===== config.mk =====
export PLATFORM = ihp-sg13g2
export DESIGN_NAME = decode_stage_flat
export DESIGN_NICKNAME = d
export VERILOG_FILES = /design/src/rtl/decode_stage_if.sv /design/src/rtl/decode_stage.sv /design/src/flat_wrapper.sv
export SDC_FILE = /design/constraint.sdc
export NUM_CORES = 1
export LEC_CHECK = 0
export ABC_AREA = 1
export BUFFER_PORTS_ARGS = -buffer_cell sg13g2_buf_2
export CORE_AREA = 20 20 94 97
export DETAILED_ROUTE_END_ITERATION = 10
export DIE_AREA = 0 0 114 117
export GPL_ROUTABILITY_DRIVEN = 0
export PLACE_DENSITY_LB_ADDON = 0.2
export SLEW_MARGIN = 20
export SYNTH_ARGS = -nofsm -noshare
export SYNTH_HDL_FRONTEND = slang
export SYNTH_SLANG_ARGS = --single-unit

===== constraint.sdc =====
create_clock -name clk -period 2.45 [get_ports clk]
set_input_delay 0.49 -clock clk [delete_from_list [all_inputs] [get_ports clk]]
set_output_delay 0.49 -clock clk [all_outputs]
set_load 0.05 [all_outputs]

===== src/rtl/decode_stage_if.sv =====
// Interface bundling the decode stage's upstream/downstream handshakes, flush and decoded outputs.
//   master : upstream/downstream side; drives flush, in_valid, in_instr, out_ready
//   slave  : decode stage; drives in_ready, out_valid and every decoded field
interface decode_stage_if #(
  parameter int unsigned INSTR_W    = 16,
  parameter int unsigned OPC_W      = 3,
  parameter int unsigned REG_ADDR_W = 3,
  parameter int unsigned IMM_W      = 8,
  parameter int unsigned CNT_W      = 8
);
  logic                  flush;
  logic                  in_valid;
  logic [INSTR_W-1:0]    in_instr;
  logic                  in_ready;
  logic                  out_valid;
  logic                  out_ready;
  logic [OPC_W-1:0]      alu_op;
  logic                  reg_write_enable;
  logic [REG_ADDR_W-1:0] dest_reg_sel;
  logic [REG_ADDR_W-1:0] src_reg1_sel;
  logic [REG_ADDR_W-1:0] src_reg2_sel;
  logic                  load_immediate;
  logic [IMM_W-1:0]      immediate_data;
  logic                  illegal;
  logic [CNT_W-1:0]      illegal_count;
  logic                  raw_hazard;

  modport master (
    output flush, in_valid, in_instr, out_ready,
    input  in_ready, out_valid, alu_op, reg_write_enable, dest_reg_sel, src_reg1_sel,
           src_reg2_sel, load_immediate, immediate_data, illegal, illegal_count, raw_hazard
  );

  modport slave (
    input  flush, in_valid, in_instr, out_ready,
    output in_ready, out_valid, alu_op, reg_write_enable, dest_reg_sel, src_reg1_sel,
           src_reg2_sel, load_immediate, immediate_data, illegal, illegal_count, raw_hazard
  );
endinterface


===== src/rtl/decode_stage.sv =====
// Registered instruction decode stage with valid/ready handshake on both sides.
// Decodes one instruction per cycle into ALU/register-file controls, holds the result in an
// output pipeline register, supports a synchronous flush and counts accepted illegal opcodes
// (saturating).
// Ports:
//   clk  : clock, rising edge
//   rst  : asynchronous active-high reset
//   bus  : decode_stage_if.slave (flush, in_valid/in_instr/in_ready, out_valid/out_ready,
//          decoded fields, illegal, illegal_count, raw_hazard)
// Optional feature: define DECODE_HAZARD_EN to track the last written destination and flag
// read-after-write hazards on raw_hazard; otherwise raw_hazard is tied low.
module decode_stage #(
  parameter int unsigned INSTR_W    = 16,
  parameter int unsigned OPC_W      = 3,
  parameter int unsigned REG_ADDR_W = 3,
  parameter int unsigned IMM_W      = 8,
  parameter int unsigned CNT_W      = 8
) (
  input  logic           clk,
  input  logic           rst,
  decode_stage_if.slave  bus
);

  if (OPC_W + 3 * REG_ADDR_W > INSTR_W) begin : g_bad_reg_fields
    $error("decode_stage: OPC_W + 3*REG_ADDR_W exceeds INSTR_W");
  end
  if (OPC_W + REG_ADDR_W + IMM_W > INSTR_W) begin : g_bad_imm_field
    $error("decode_stage: OPC_W + REG_ADDR_W + IMM_W exceeds INSTR_W");
  end

  localparam logic [OPC_W-1:0] OpAdd = OPC_W'(0);
  localparam logic [OPC_W-1:0] OpSub = OPC_W'(1);
  localparam logic [OPC_W-1:0] OpAnd = OPC_W'(2);
  localparam logic [OPC_W-1:0] OpOr  = OPC_W'(3);
  localparam logic [OPC_W-1:0] OpNot = OPC_W'(4);
  localparam logic [OPC_W-1:0] OpLdi = OPC_W'(5);

  // Instruction fields, MSB down; the immediate overlaps the source fields.
  logic [OPC_W-1:0]      f_opc;
  logic [REG_ADDR_W-1:0] f_dest;
  logic [REG_ADDR_W-1:0] f_src1;
  logic [REG_ADDR_W-1:0] f_src2;
  logic [IMM_W-1:0]      f_imm;

  assign f_opc  = bus.in_instr[INSTR_W-1 -: OPC_W];
  assign f_dest = bus.in_instr[INSTR_W-OPC_W-1 -: REG_ADDR_W];
  assign f_src1 = bus.in_instr[INSTR_W-OPC_W-REG_ADDR_W-1 -: REG_ADDR_W];
  assign f_src2 = bus.in_instr[INSTR_W-OPC_W-2*REG_ADDR_W-1 -: REG_ADDR_W];
  assign f_imm  = bus.in_instr[IMM_W-1:0];

  // Combinational decode of the presented instruction
  logic [OPC_W-1:0]      dec_alu_op;
  logic                  dec_we;
  logic [REG_ADDR_W-1:0] dec_dest;
  logic [REG_ADDR_W-1:0] dec_src1;
  logic [REG_ADDR_W-1:0] dec_src2;
  logic                  dec_ldi;
  logic [IMM_W-1:0]      dec_imm;
  logic                  dec_illegal;
  logic                  dec_hazard;

  always_comb begin
    dec_alu_op  = '0;
    dec_we      = 1'b0;
    dec_dest    = '0;
    dec_src1    = '0;
    dec_src2    = '0;
    dec_ldi     = 1'b0;
    dec_imm     = '0;
    dec_illegal = 1'b0;
    case (f_opc)
      OpAdd, OpSub, OpAnd, OpOr: begin
        dec_alu_op = f_opc;
        dec_we     = 1'b1;
        dec_dest   = f_dest;
        dec_src1   = f_src1;
        dec_src2   = f_src2;
      end
      OpNot: begin
        dec_alu_op = f_opc;
        dec_we     = 1'b1;
        dec_dest   = f_dest;
        dec_src1   = f_src1;
      end
      OpLdi: begin
        dec_we   = 1'b1;
        dec_ldi  = 1'b1;
        dec_dest = f_dest;
        dec_imm  = f_imm;
      end
      default: dec_illegal = 1'b1;
    endcase
  end

  // Handshake
  logic out_valid_q;
  logic accept;

  assign bus.in_ready = !out_valid_q || bus.out_ready;
  assign accept       = bus.in_valid && bus.in_ready && !bus.flush;

  // Output pipeline register and illegal counter
  logic [OPC_W-1:0]      alu_op_q;
  logic                  we_q;
  logic [REG_ADDR_W-1:0] dest_q;
  logic [REG_ADDR_W-1:0] src1_q;
  logic [REG_ADDR_W-1:0] src2_q;
  logic                  ldi_q;
  logic [IMM_W-1:0]      imm_q;
  logic                  illegal_q;
  logic                  hazard_q;
  logic [CNT_W-1:0]      cnt_q;

  always_ff @(posedge clk or posedge rst) begin
    if (rst) begin
      out_valid_q <= 1'b0;
      alu_op_q    <= '0;
      we_q        <= 1'b0;
      dest_q      <= '0;
      src1_q      <= '0;
      src2_q      <= '0;
      ldi_q       <= 1'b0;
      imm_q       <= '0;
      illegal_q   <= 1'b0;
      hazard_q    <= 1'b0;
      cnt_q       <= '0;
    end else if (bus.flush) begin
      // Flush drops both the held beat and any beat presented this cycle
      out_valid_q <= 1'b0;
      alu_op_q    <= '0;
      we_q        <= 1'b0;
      dest_q      <= '0;
      src1_q      <= '0;
      src2_q      <= '0;
      ldi_q       <= 1'b0;
      imm_q       <= '0;
      illegal_q   <= 1'b0;
      hazard_q    <= 1'b0;
    end else if (accept) begin
      out_valid_q <= 1'b1;
      alu_op_q    <= dec_alu_op;
      we_q        <= dec_we;
      dest_q      <= dec_dest;
      src1_q      <= dec_src1;
      src2_q      <= dec_src2;
      ldi_q       <= dec_ldi;
      imm_q       <= dec_imm;
      illegal_q   <= dec_illegal;
      hazard_q    <= dec_hazard;
      if (dec_illegal && (cnt_q != {CNT_W{1'b1}})) begin
        cnt_q <= cnt_q + CNT_W'(1);
      end
    end else if (out_valid_q && bus.out_ready) begin
      out_valid_q <= 1'b0;
    end
  end

`ifdef DECODE_HAZARD_EN
  logic [REG_ADDR_W-1:0] last_dest_q;
  logic                  last_dest_valid_q;
  logic                  rd_src1;
  logic                  rd_src2;

  assign rd_src1 = (f_opc == OpAdd) || (f_opc == OpSub) || (f_opc == OpAnd) ||
                   (f_opc == OpOr)  || (f_opc == OpNot);
  assign rd_src2 = (f_opc == OpAdd) || (f_opc == OpSub) || (f_opc == OpAnd) ||
                   (f_opc == OpOr);

  assign dec_hazard = last_dest_valid_q &&
                      ((rd_src1 && (f_src1 == last_dest_q)) ||
                       (rd_src2 && (f_src2 == last_dest_q)));

  always_ff @(posedge clk or posedge rst) begin
    if (rst) begin
      last_dest_q       <= '0;
      last_dest_valid_q <= 1'b0;
    end else if (bus.flush) begin
      last_dest_valid_q <= 1'b0;
    end else if (accept) begin
      // A non-writing beat breaks the dependency chain
      last_dest_valid_q <= dec_we;
      if (dec_we) begin
        last_dest_q <= dec_dest;
      end
    end
  end
`else
  assign dec_hazard = 1'b0;
`endif

  assign bus.out_valid        = out_valid_q;
  assign bus.alu_op           = alu_op_q;
  assign bus.reg_write_enable = we_q;
  assign bus.dest_reg_sel     = dest_q;
  assign bus.src_reg1_sel     = src1_q;
  assign bus.src_reg2_sel     = src2_q;
  assign bus.load_immediate   = ldi_q;
  assign bus.immediate_data   = imm_q;
  assign bus.illegal          = illegal_q;
  assign bus.illegal_count    = cnt_q;
  assign bus.raw_hazard       = hazard_q;

endmodule


===== src/flat_wrapper.sv =====
// flat-port wrapper written by rule: the top's interface ports become plain ports
module decode_stage_flat 
#(
  parameter int unsigned INSTR_W    = 16,
  parameter int unsigned OPC_W      = 3,
  parameter int unsigned REG_ADDR_W = 3,
  parameter int unsigned IMM_W      = 8,
  parameter int unsigned CNT_W      = 8
)
  (clk, rst, bus_flush, bus_in_valid, bus_in_instr, bus_out_ready, bus_in_ready, bus_out_valid, bus_alu_op, bus_reg_write_enable, bus_dest_reg_sel, bus_src_reg1_sel, bus_src_reg2_sel, bus_load_immediate, bus_immediate_data, bus_illegal, bus_illegal_count, bus_raw_hazard);
  decode_stage_if #(.INSTR_W(INSTR_W), .OPC_W(OPC_W), .REG_ADDR_W(REG_ADDR_W), .IMM_W(IMM_W), .CNT_W(CNT_W)) bus_i ();
  input  logic clk;
  input  logic rst;
  input wire logic [$bits(bus_i.flush)-1:0] bus_flush;
  input wire logic [$bits(bus_i.in_valid)-1:0] bus_in_valid;
  input wire logic [$bits(bus_i.in_instr)-1:0] bus_in_instr;
  input wire logic [$bits(bus_i.out_ready)-1:0] bus_out_ready;
  output wire logic [$bits(bus_i.in_ready)-1:0] bus_in_ready;
  output wire logic [$bits(bus_i.out_valid)-1:0] bus_out_valid;
  output wire logic [$bits(bus_i.alu_op)-1:0] bus_alu_op;
  output wire logic [$bits(bus_i.reg_write_enable)-1:0] bus_reg_write_enable;
  output wire logic [$bits(bus_i.dest_reg_sel)-1:0] bus_dest_reg_sel;
  output wire logic [$bits(bus_i.src_reg1_sel)-1:0] bus_src_reg1_sel;
  output wire logic [$bits(bus_i.src_reg2_sel)-1:0] bus_src_reg2_sel;
  output wire logic [$bits(bus_i.load_immediate)-1:0] bus_load_immediate;
  output wire logic [$bits(bus_i.immediate_data)-1:0] bus_immediate_data;
  output wire logic [$bits(bus_i.illegal)-1:0] bus_illegal;
  output wire logic [$bits(bus_i.illegal_count)-1:0] bus_illegal_count;
  output wire logic [$bits(bus_i.raw_hazard)-1:0] bus_raw_hazard;
  assign bus_i.flush = bus_flush;
  assign bus_i.in_valid = bus_in_valid;
  assign bus_i.in_instr = bus_in_instr;
  assign bus_i.out_ready = bus_out_ready;
  assign bus_in_ready = bus_i.in_ready;
  assign bus_out_valid = bus_i.out_valid;
  assign bus_alu_op = bus_i.alu_op;
  assign bus_reg_write_enable = bus_i.reg_write_enable;
  assign bus_dest_reg_sel = bus_i.dest_reg_sel;
  assign bus_src_reg1_sel = bus_i.src_reg1_sel;
  assign bus_src_reg2_sel = bus_i.src_reg2_sel;
  assign bus_load_immediate = bus_i.load_immediate;
  assign bus_immediate_data = bus_i.immediate_data;
  assign bus_illegal = bus_i.illegal;
  assign bus_illegal_count = bus_i.illegal_count;
  assign bus_raw_hazard = bus_i.raw_hazard;
  decode_stage #(.INSTR_W(INSTR_W), .OPC_W(OPC_W), .REG_ADDR_W(REG_ADDR_W), .IMM_W(IMM_W), .CNT_W(CNT_W)) u_core (.clk(clk), .rst(rst), .bus(bus_i));
endmodule

# [Yosys cells after proc, flatten, opt, wreduce, memory -nomap -nowiden]
# Cells that the tools add are included.
[classes] n_addsub=1 eq_ne=6 mul=0 div_mod_pow=0 n_bitwise=1 reduce_logical=14 muxes=29 n_lt_le_gt_ge=0 n_shift=0
[op_table] cell="2-to-1 mux 3 bit" n=12
[op_table] cell="2-to-1 mux 8 bit" n=3
[op_table] cell="2-to-1 mux 1 bit" n=14
[op_table] cell="adder 8 x 1 -> 8 bit, second input constant" n=1
[op_table] cell="inequality test 8 bit, second input constant" n=1
[op_table] cell="equality test 3 x 2 -> 1 bit, second input constant" n=2
[op_table] cell="equality test 3 bit, second input constant" n=2
[op_table] cell="OR reduction 6 bit" n=1
[op_table] cell="OR reduction 5 bit" n=1
[op_table] cell="logical AND 1 bit" n=4
[op_table] cell="OR reduction 4 bit" n=1
[op_table] cell="equality test 3 x 1 -> 1 bit, second input constant" n=1
[op_table] cell="logical NOT 3 bit" n=1
[op_table] cell="AND reduction 3 bit" n=1
[op_table] cell="nonzero test 3 bit" n=1
[op_table] cell="logical NOT 1 bit" n=2
[op_table] cell="nonzero test 2 bit" n=1
[op_table] cell="logical OR 1 bit" n=1
[op_table] cell="NOT 1 bit" n=1
[totals] romBits=0 memories=0 ramBits=0 latchBits=0 reg_bits=33 output_inout_bits=34

# [Logic depth before layout (Yosys ltp)]
# Gate-level depths: netlist of the first run.
[logic_depth] word_depth=6 mapped_depth=8 mapped_depth_nobuf=7

# [Worst setup path after synthesis of the first run]
# No wires, ideal clock.
[synth_timing] path_type="input -> register" from="in bus_out_ready" to="reg u_core.src2_q[0], in the netlist u_core.bus.src_reg2_sel[0]" cell_stages=8 required_time_ns=2.320 setup_slack_ns=1.198 t_arrival_ns=1.122 n_path_buf=1 path_cell_list="inv_4 -> nand2_2 -> nand2_2 -> nand2_2 -> inv_4 -> buf_8 -> nand2_1 -> o21ai_1"
[synth_between] elab_chain_len=4
[synth_rtl] item="from (decl)" line="flat_wrapper.sv:17" source="input wire logic [$bits(bus_i.out_ready)-1:0] bus_out_ready;"
[synth_rtl] item="logical OR 1 bit" line="decode_stage.sv:99" source="assign bus.in_ready = !out_valid_q || bus.out_ready;"
[synth_rtl] item="via bus_in_ready" line="flat_wrapper.sv:18" source="output wire logic [$bits(bus_i.in_ready)-1:0] bus_in_ready;"
[synth_rtl] item="logical AND 1 bit (2 in a row)" line="decode_stage.sv:100" source="assign accept = bus.in_valid && bus.in_ready && !bus.flush;"
[synth_rtl] item="nonzero test 2 bit (no line)"
[synth_rtl] item="to (signal assigned)" line="decode_stage.sv:145" source="src2_q <= dec_src2;"
[synth_rtl] item="to (decl)" line="decode_stage.sv:107" source="logic [REG_ADDR_W-1:0] src2_q;"
# The timed path passes the listed nets, and every way through them passes these cells.
# A chain may end at the register's enable or synchronous reset.

# [Worst setup path after layout of the first run]
[layout_timing] from="in bus_out_ready" to="out bus_in_ready"
[layout_between] elab_chain_len=1
[layout_rtl] item="logical OR 1 bit" line="decode_stage.sv:99"
[layout_rtl] item="to (decl)" line="flat_wrapper.sv:18"
# Every way passes these cells.

==> flow_metrics.tcl, run 1 <==
set metrics [dict create \
    critPathLaunch "bus_out_ready" \
    maxSlewHeadroom 0.902 \
    ctsResizeCount 0 \
    post-cts-setup-buffers 0 \
    chipHeight_um 117 \
    critPathArrivalTime_ns 0.79 \
    final_cell_count_no_fill 229 \
    grt_pass1_vias 1376 \
    finalCriticalPeriod_ns 1.28 \
    grt_pass1_wl_um 8270 \
    dp.cells 220 \
    syn_area_per_cell_um2 16.4 \
    p_leak_nw 140 \
    comb_power_share 0.143 \
    yosysWarnings 1 \
    fmax_mhz 780 \
    grt_max_degree 9 \
    nets 252 \
    r2r-end "u_core.bus.immediate_data[0]$_DFFE_PP0P_" \
    drive_gt1_frac 0.319 \
    cts_hold_buffers 0 \
    hold_viol_final 0 \
    antenna_found_initial 0 \
    core_um2 5270 \
    synth_nets 182 \
    run_status "complete, no violations" \
    switching_share 0.213 \
    power.clock.fraction 0.208 \
    io-pin-count 55 \
    critPathLaunchType "primary input" \
    setup_viol 0 \
    fin_skew_ns 0.00270 \
    n_tap_cell 0 \
    cts_sinks 32 \
    top_layer "Metal4" \
    ys_ff_latch 32 \
    critPathMaxStageDelay_ns 0.15 \
    crit_buf_inv 3 \
    worstPathRequired_ns 1.96 \
    area_delta_synth_final_pct 24.3 \
    synth_cell_type_count 22 \
    synthCells 161 \
    cts_tree "done" \
    critical-path-top-delay-family "buffers and inverters" \
    syn_area_um2 2630 \
    drt_iter0_drc 56 \
    track_usage 0.0580 \
    grt-ovfl-total 0 \
    viasPerCell 5.32 \
    rrSetupSlack_ns 1.38 \
    hp-class "reg2reg" \
    cellInternalPower_uw 937 \
    drcViolationCount 0 \
    ant_nets 0 \
    root_buffer "buf_4" \
    power_density_nw_per_um2 364 \
    tightest_slew_ns 0.246 \
    rsz0062_at_grt "false" \
    wl_per_cell_um 23.0 \
    routed-wl-metal3_um 2620 \
    cp.depth 4 \
    wirelength_metal2_um 2610 \
    worstReg2RegStart "u_core.bus.out_valid$_DFFE_PP0P_" \
    maxCapViolCount 0 \
    path_common_cell "buf_2" \
    setup.worst_path.end "bus_in_ready" \
    clk_pin_slew_ns 0.04 \
    drv_slew 0 \
    p_sw_uw 253 \
    crit_type "in2out" \
    reg2reg_depth 7 \
    power_mw 1.19 \
    cp_max_fo 3 \
    wl_metal4_um 24 \
    place_worst_setup_slack_ns 1.01 \
    cp-end-kind "primary output" \
    cts_max_path_buffers 2 \
    dieArea_um2 13300 \
    drt-pass1-iter-count 4 \
    hpwl_um 4260 \
    start_util 0.499 \
    io_buffers 53 \
    cp_cell_sequence "buf_2 -> inv_4 -> nand2_2 -> buf_2" \
    cp_slowest_cell "buf_2" \
    setup_slack_ns 1.17 \
    peakVddDrop_mv 4.22 \
    wl_um 5260 \
    row_count 19 \
    antenna_cells 0 \
    htreeDepth 3 \
    seqPwrFrac 0.649 \
    clk_latency_ns 0.21 \
    drv_fanout 0 \
    fin_crit_sh 0.523 \
    setup_tns_ns 0 \
    via_count 1219 \
    numCtsBuffers 9 \
    die_w_um 114 \
    seq_area_frac_synth 0.595 \
]
[cell usage after synthesis]
library cell   n  area (um^2)
nor2b_1        2         18.1
xnor2_1        2         29.0
inv_1         29          158
a22oi_1        1         10.8
a21o_1         1         12.7
buf_8          1         23.6
inv_4          2         21.8
inv_8          1         18.1
buf_1          1         7.26
nand2_1       31          225
nand2_2        5         54.4
nor3_1         2         18.1
nor2_1         6         43.5
tielo          1         7.26
a21oi_1        4         36.3
nor2_2         2         21.8
o21ai_1       23          209
xor2_1         1         14.5
dfrbpq_1      32         1570
nand3_1       12          109
nand4_1        1         10.9
nor3_2         1         16.3
[routing by layer]
layer / vias up / GRT usage
Metal2: 545 / 0.128
Metal4: 0 / 0
Metal5: - / 0
Metal3: 8 / 0.106
Metal1: 666 / -
[per-stage QoR]
stage	util	instance area, um^2	hold slack [ns]
2_1_floorplan	-	2630	0.414
3_3_place_gp	0.595	3140	0.277
3_5_place_dp	0.595	3140	0.285
4_1_cts	0.620	3270	0.296
5_1_grt	0.620	3270	0.309
6_report	0.620	3270	0.294
[state kept, by name, indices dropped and copies added, names as in the netlist]
register                     flops
u_core.bus.illegal_count         8
u_core.bus.immediate_data        8
u_core.bus.alu_op                3
u_core.bus.dest_reg_sel          3
u_core.bus.src_reg1_sel          3
u_core.bus.src_reg2_sel          3
u_core.bus.illegal               1
u_core.bus.load_immediate        1
u_core.bus.out_valid             1
u_core.bus.reg_write_enable      1
[worst min-delay path, delay by kind of cell (launching register included)]
kind | cells | cell delay (ns)
AND/OR/NAND/NOR | 1 | 0.04
flip-flops | 1 | 0.18
AO/OA/AOI/OAI | 1 | 0.04
[power by group through the flow]
stage | combinational, mW | clock, mW | sequential, mW
finish | 0.170 | 0.248 | 0.773
CTS | 0.172 | 0.253 | 0.772
detailed placement | 0.172 | 0 | 0.779
floorplan | 0.0578 | 0 | 0.835
global placement | 0.169 | 0 | 0.778
global route | 0.185 | 0.276 | 0.775
[layout make-up]
type	instances	area, um^2
Clock buffer	9	131
Fill cell	295	2000
Inverter	32	198
Multi-Input combinational cell	94	829
Sequential cell	32	1570
Tie cell	1	7.26
Timing Repair Buffer	61	539
[layout by cell type (no fill, tap or decap)]
cell type  count
buf_2         53
xnor2_1        2
xor2_1         1
nand2_2        5
nor2b_1        2
nor3_2         1
buf_1          8
inv_8          1
a22oi_1        1
o21ai_1       23
buf_4          9
a21o_1         1
nand2_1       31
nor2_1         6
nand4_1        1
tielo          1
inv_4          2
nand3_1       12
nor3_1         2
nor2_2         2
inv_1         29
dfrbpq_1      32
a21oi_1        4
[cells by family (layout without fill, tap and decap cells)]
family	after synthesis	in the layout	share of synthesized area
other	1	1	0.00276
xor gates and xnor gates	3	3	0.0165
and+or+nand+nor	62	62	0.196
DFF	32	32	0.595
buffers and inverters	34	102	0.0868
AOI/OAI and AO/OA	29	29	0.102
[worst min path at each step]
stage / from / to / slack (ns) / depth (start not counted)
floorplan: u_core.bus.immediate_data[0]$_DFFE_PP0P_ / u_core.bus.immediate_data[0]$_DFFE_PP0P_ / 0.41 / 2
global placement: u_core.bus.immediate_data[1]$_DFFE_PP0P_ / u_core.bus.immediate_data[1]$_DFFE_PP0P_ / 0.28 / 2
detailed placement: u_core.bus.alu_op[0]$_DFFE_PP0P_ / u_core.bus.alu_op[0]$_DFFE_PP0P_ / 0.29 / 2
CTS: u_core.bus.alu_op[0]$_DFFE_PP0P_ / u_core.bus.alu_op[0]$_DFFE_PP0P_ / 0.30 / 2
global route: u_core.bus.dest_reg_sel[1]$_DFFE_PP0P_ / u_core.bus.dest_reg_sel[1]$_DFFE_PP0P_ / 0.31 / 2
finish: u_core.bus.dest_reg_sel[1]$_DFFE_PP0P_ / u_core.bus.dest_reg_sel[1]$_DFFE_PP0P_ / 0.29 / 2
Note: power is estimated with default switching activity, not from simulation.
==> run 2, diff against run 1 <==
==> constraint.sdc (replaced) <==
create_clock -name clk -period 1.3 [get_ports clk]
set_input_delay 0.26 -clock clk [delete_from_list [all_inputs] [get_ports clk]]
set_output_delay 0.26 -clock clk [all_outputs]
set_load 0.05 [all_outputs]
==> run 2 against run 1 <==
  * Total power up 89%
  * Worst hold slack worse by 0.071 ns
  * Combinational power is 92% higher
  * Highest routed layer unchanged
==> flow_metrics.tcl, run 2 (synthesis gave the netlist of run 1 again) <==
set metrics [dict create \
    dp.cells 221 \
    hold_viol_final 0 \
    grt-ovfl-total 0 \
    clk_pin_slew_ns 0.04 \
    antenna_cells 0 \
    fmax_mhz 1030 \
    post-cts-setup-buffers 0 \
    root_buffer "buf_4" \
    tightest_slew_ns 0.241 \
    p_leak_nw 137 \
    ctsResizeCount 0 \
    grt_pass1_wl_um 8750 \
    critPathArrivalTime_ns 1.07 \
    cp_slowest_cell "dfrbpq_1" \
    io-pin-count 55 \
    cts_tree "done" \
    antenna_found_initial 0 \
    nets 253 \
    setup_viol 0 \
    clk_latency_ns 0.21 \
    worstPathRequired_ns 1.39 \
    maxCapViolCount 0 \
    final_cell_count_no_fill 230 \
    htreeDepth 3 \
    via_count 1248 \
    finalCriticalPeriod_ns 0.975 \
    hold_depth 2 \
    cp-end-kind "flop" \
    final_core_util 0.622 \
    cp_cell_sequence "nand3_1 -> nor3_2 -> nand2_1 -> nand2_2 -> nand2_1 -> nand2_1" \
    grt_max_degree 9 \
    die_w_um 114 \
    track_usage 0.0608 \
    io_buffers 53 \
    numCtsBuffers 9 \
    viasPerCell 5.43 \
    n_tap_cell 0 \
    crit_type "reg2reg" \
    start_util 0.499 \
    cts_hold_buffers 0 \
    wl_um 5670 \
    design_area_um2 3280 \
    maxSlewHeadroom 0.904 \
    drv_fanout 0 \
    rsz0062_at_grt "false" \
    run_status "complete, no violations" \
    drt-pass1-iter-count 4 \
    multi_input_area_um2 829 \
    fin_crit_sh 0.750 \
    whs_ns 0.222 \
    place_area_um2 3150 \
    setup_slack_ns 0.325 \
    hp-class "in2reg" \
    cts_sinks 32 \
    final_common_cell "buf_2" \
    area_delta_synth_final_pct 24.5 \
    critPathLaunchType "flop" \
    grt_pass1_vias 1325 \
    critPathMaxStageDelay_ns 0.24 \
    chipHeight_um 117 \
    drcViolationCount 0 \
    power_density_nw_per_um2 687 \
    peakVddDrop_mv 4.67 \
    reg2reg_depth 6 \
    core_um2 5270 \
    setup_tns_ns 0 \
    final_cell_mix "53 x buf_2, 32 x dfrbpq_1, 31 x nand2_1" \
    seqCellArea_um2 1570 \
    path_common_cell "nand2_1" \
    ant_nets 0 \
    dieArea_um2 13300 \
    drv_slew 0 \
    row_count 19 \
    fin_skew_ns 0.00231 \
    cp_max_fo 6 \
    power_mw 2.25 \
    drt_iter0_drc 35 \
    nFillCells 303 \
    wl_per_cell_um 24.6 \
    hpwl_um 4660 \
    place_worst_setup_slack_ns 0.224 \
    cts_max_path_buffers 2 \
    drive_gt1_frac 0.317 \
]
run 2: final timing paths:
path / slack (ns) / from / endpoint
worst max-delay path: 0.33 / u_core.bus.illegal_count[0]$_DFFE_PP0P_ / u_core.bus.illegal_count[0]$_DFFE_PP0P_
worst min-delay path: 0.22 / bus_flush / u_core.bus.out_valid$_DFFE_PP0P_
worst max register to register: 0.33 / u_core.bus.illegal_count[0]$_DFFE_PP0P_ / u_core.bus.illegal_count[0]$_DFFE_PP0P_
worst min register to register: 0.29 / u_core.bus.immediate_data[5]$_DFFE_PP0P_ / u_core.bus.immediate_data[5]$_DFFE_PP0P_
max in group asynchronous: 0.60 / rst / u_core.bus.illegal_count[1]$_DFFE_PP0P_
min in group asynchronous: 0.38 / rst / u_core.bus.immediate_data[2]$_DFFE_PP0P_
run 2: routing by layer:
layer | share of wire | global-route usage | wire length, um
Metal2 | 0.55 | 0.151 | 3090
Metal3 | 0.45 | 0.0974 | 2540
Metal4 | 0.0074 | 0 | 42
Metal5 | 0 | 0 | 0
run 2: area by class of cell:
class / count / share of cell area
clock buffers: 9 / 0.0398
inverters: 32 / 0.0603
multi-input cells: 94 / 0.253
flip-flops and latches: 32 / 0.478
tie cells: 1 / 0.00221
repair buffers: 62 / 0.167
run 2: critical path, delay by kind of cell, from the launching register on:
| family | cells | cell delay (ns) |
|---|---|---|
| flops | 1 | 0.24 |
| simple gates | 6 | 0.61 |
run 2: power by group:
group	total, mW	internal, mW	switching, mW
sequential	1.46	1.41	0.0447
combinational	0.327	0.103	0.224
clock	0.468	0.252	0.216
total	2.25	1.77	0.484
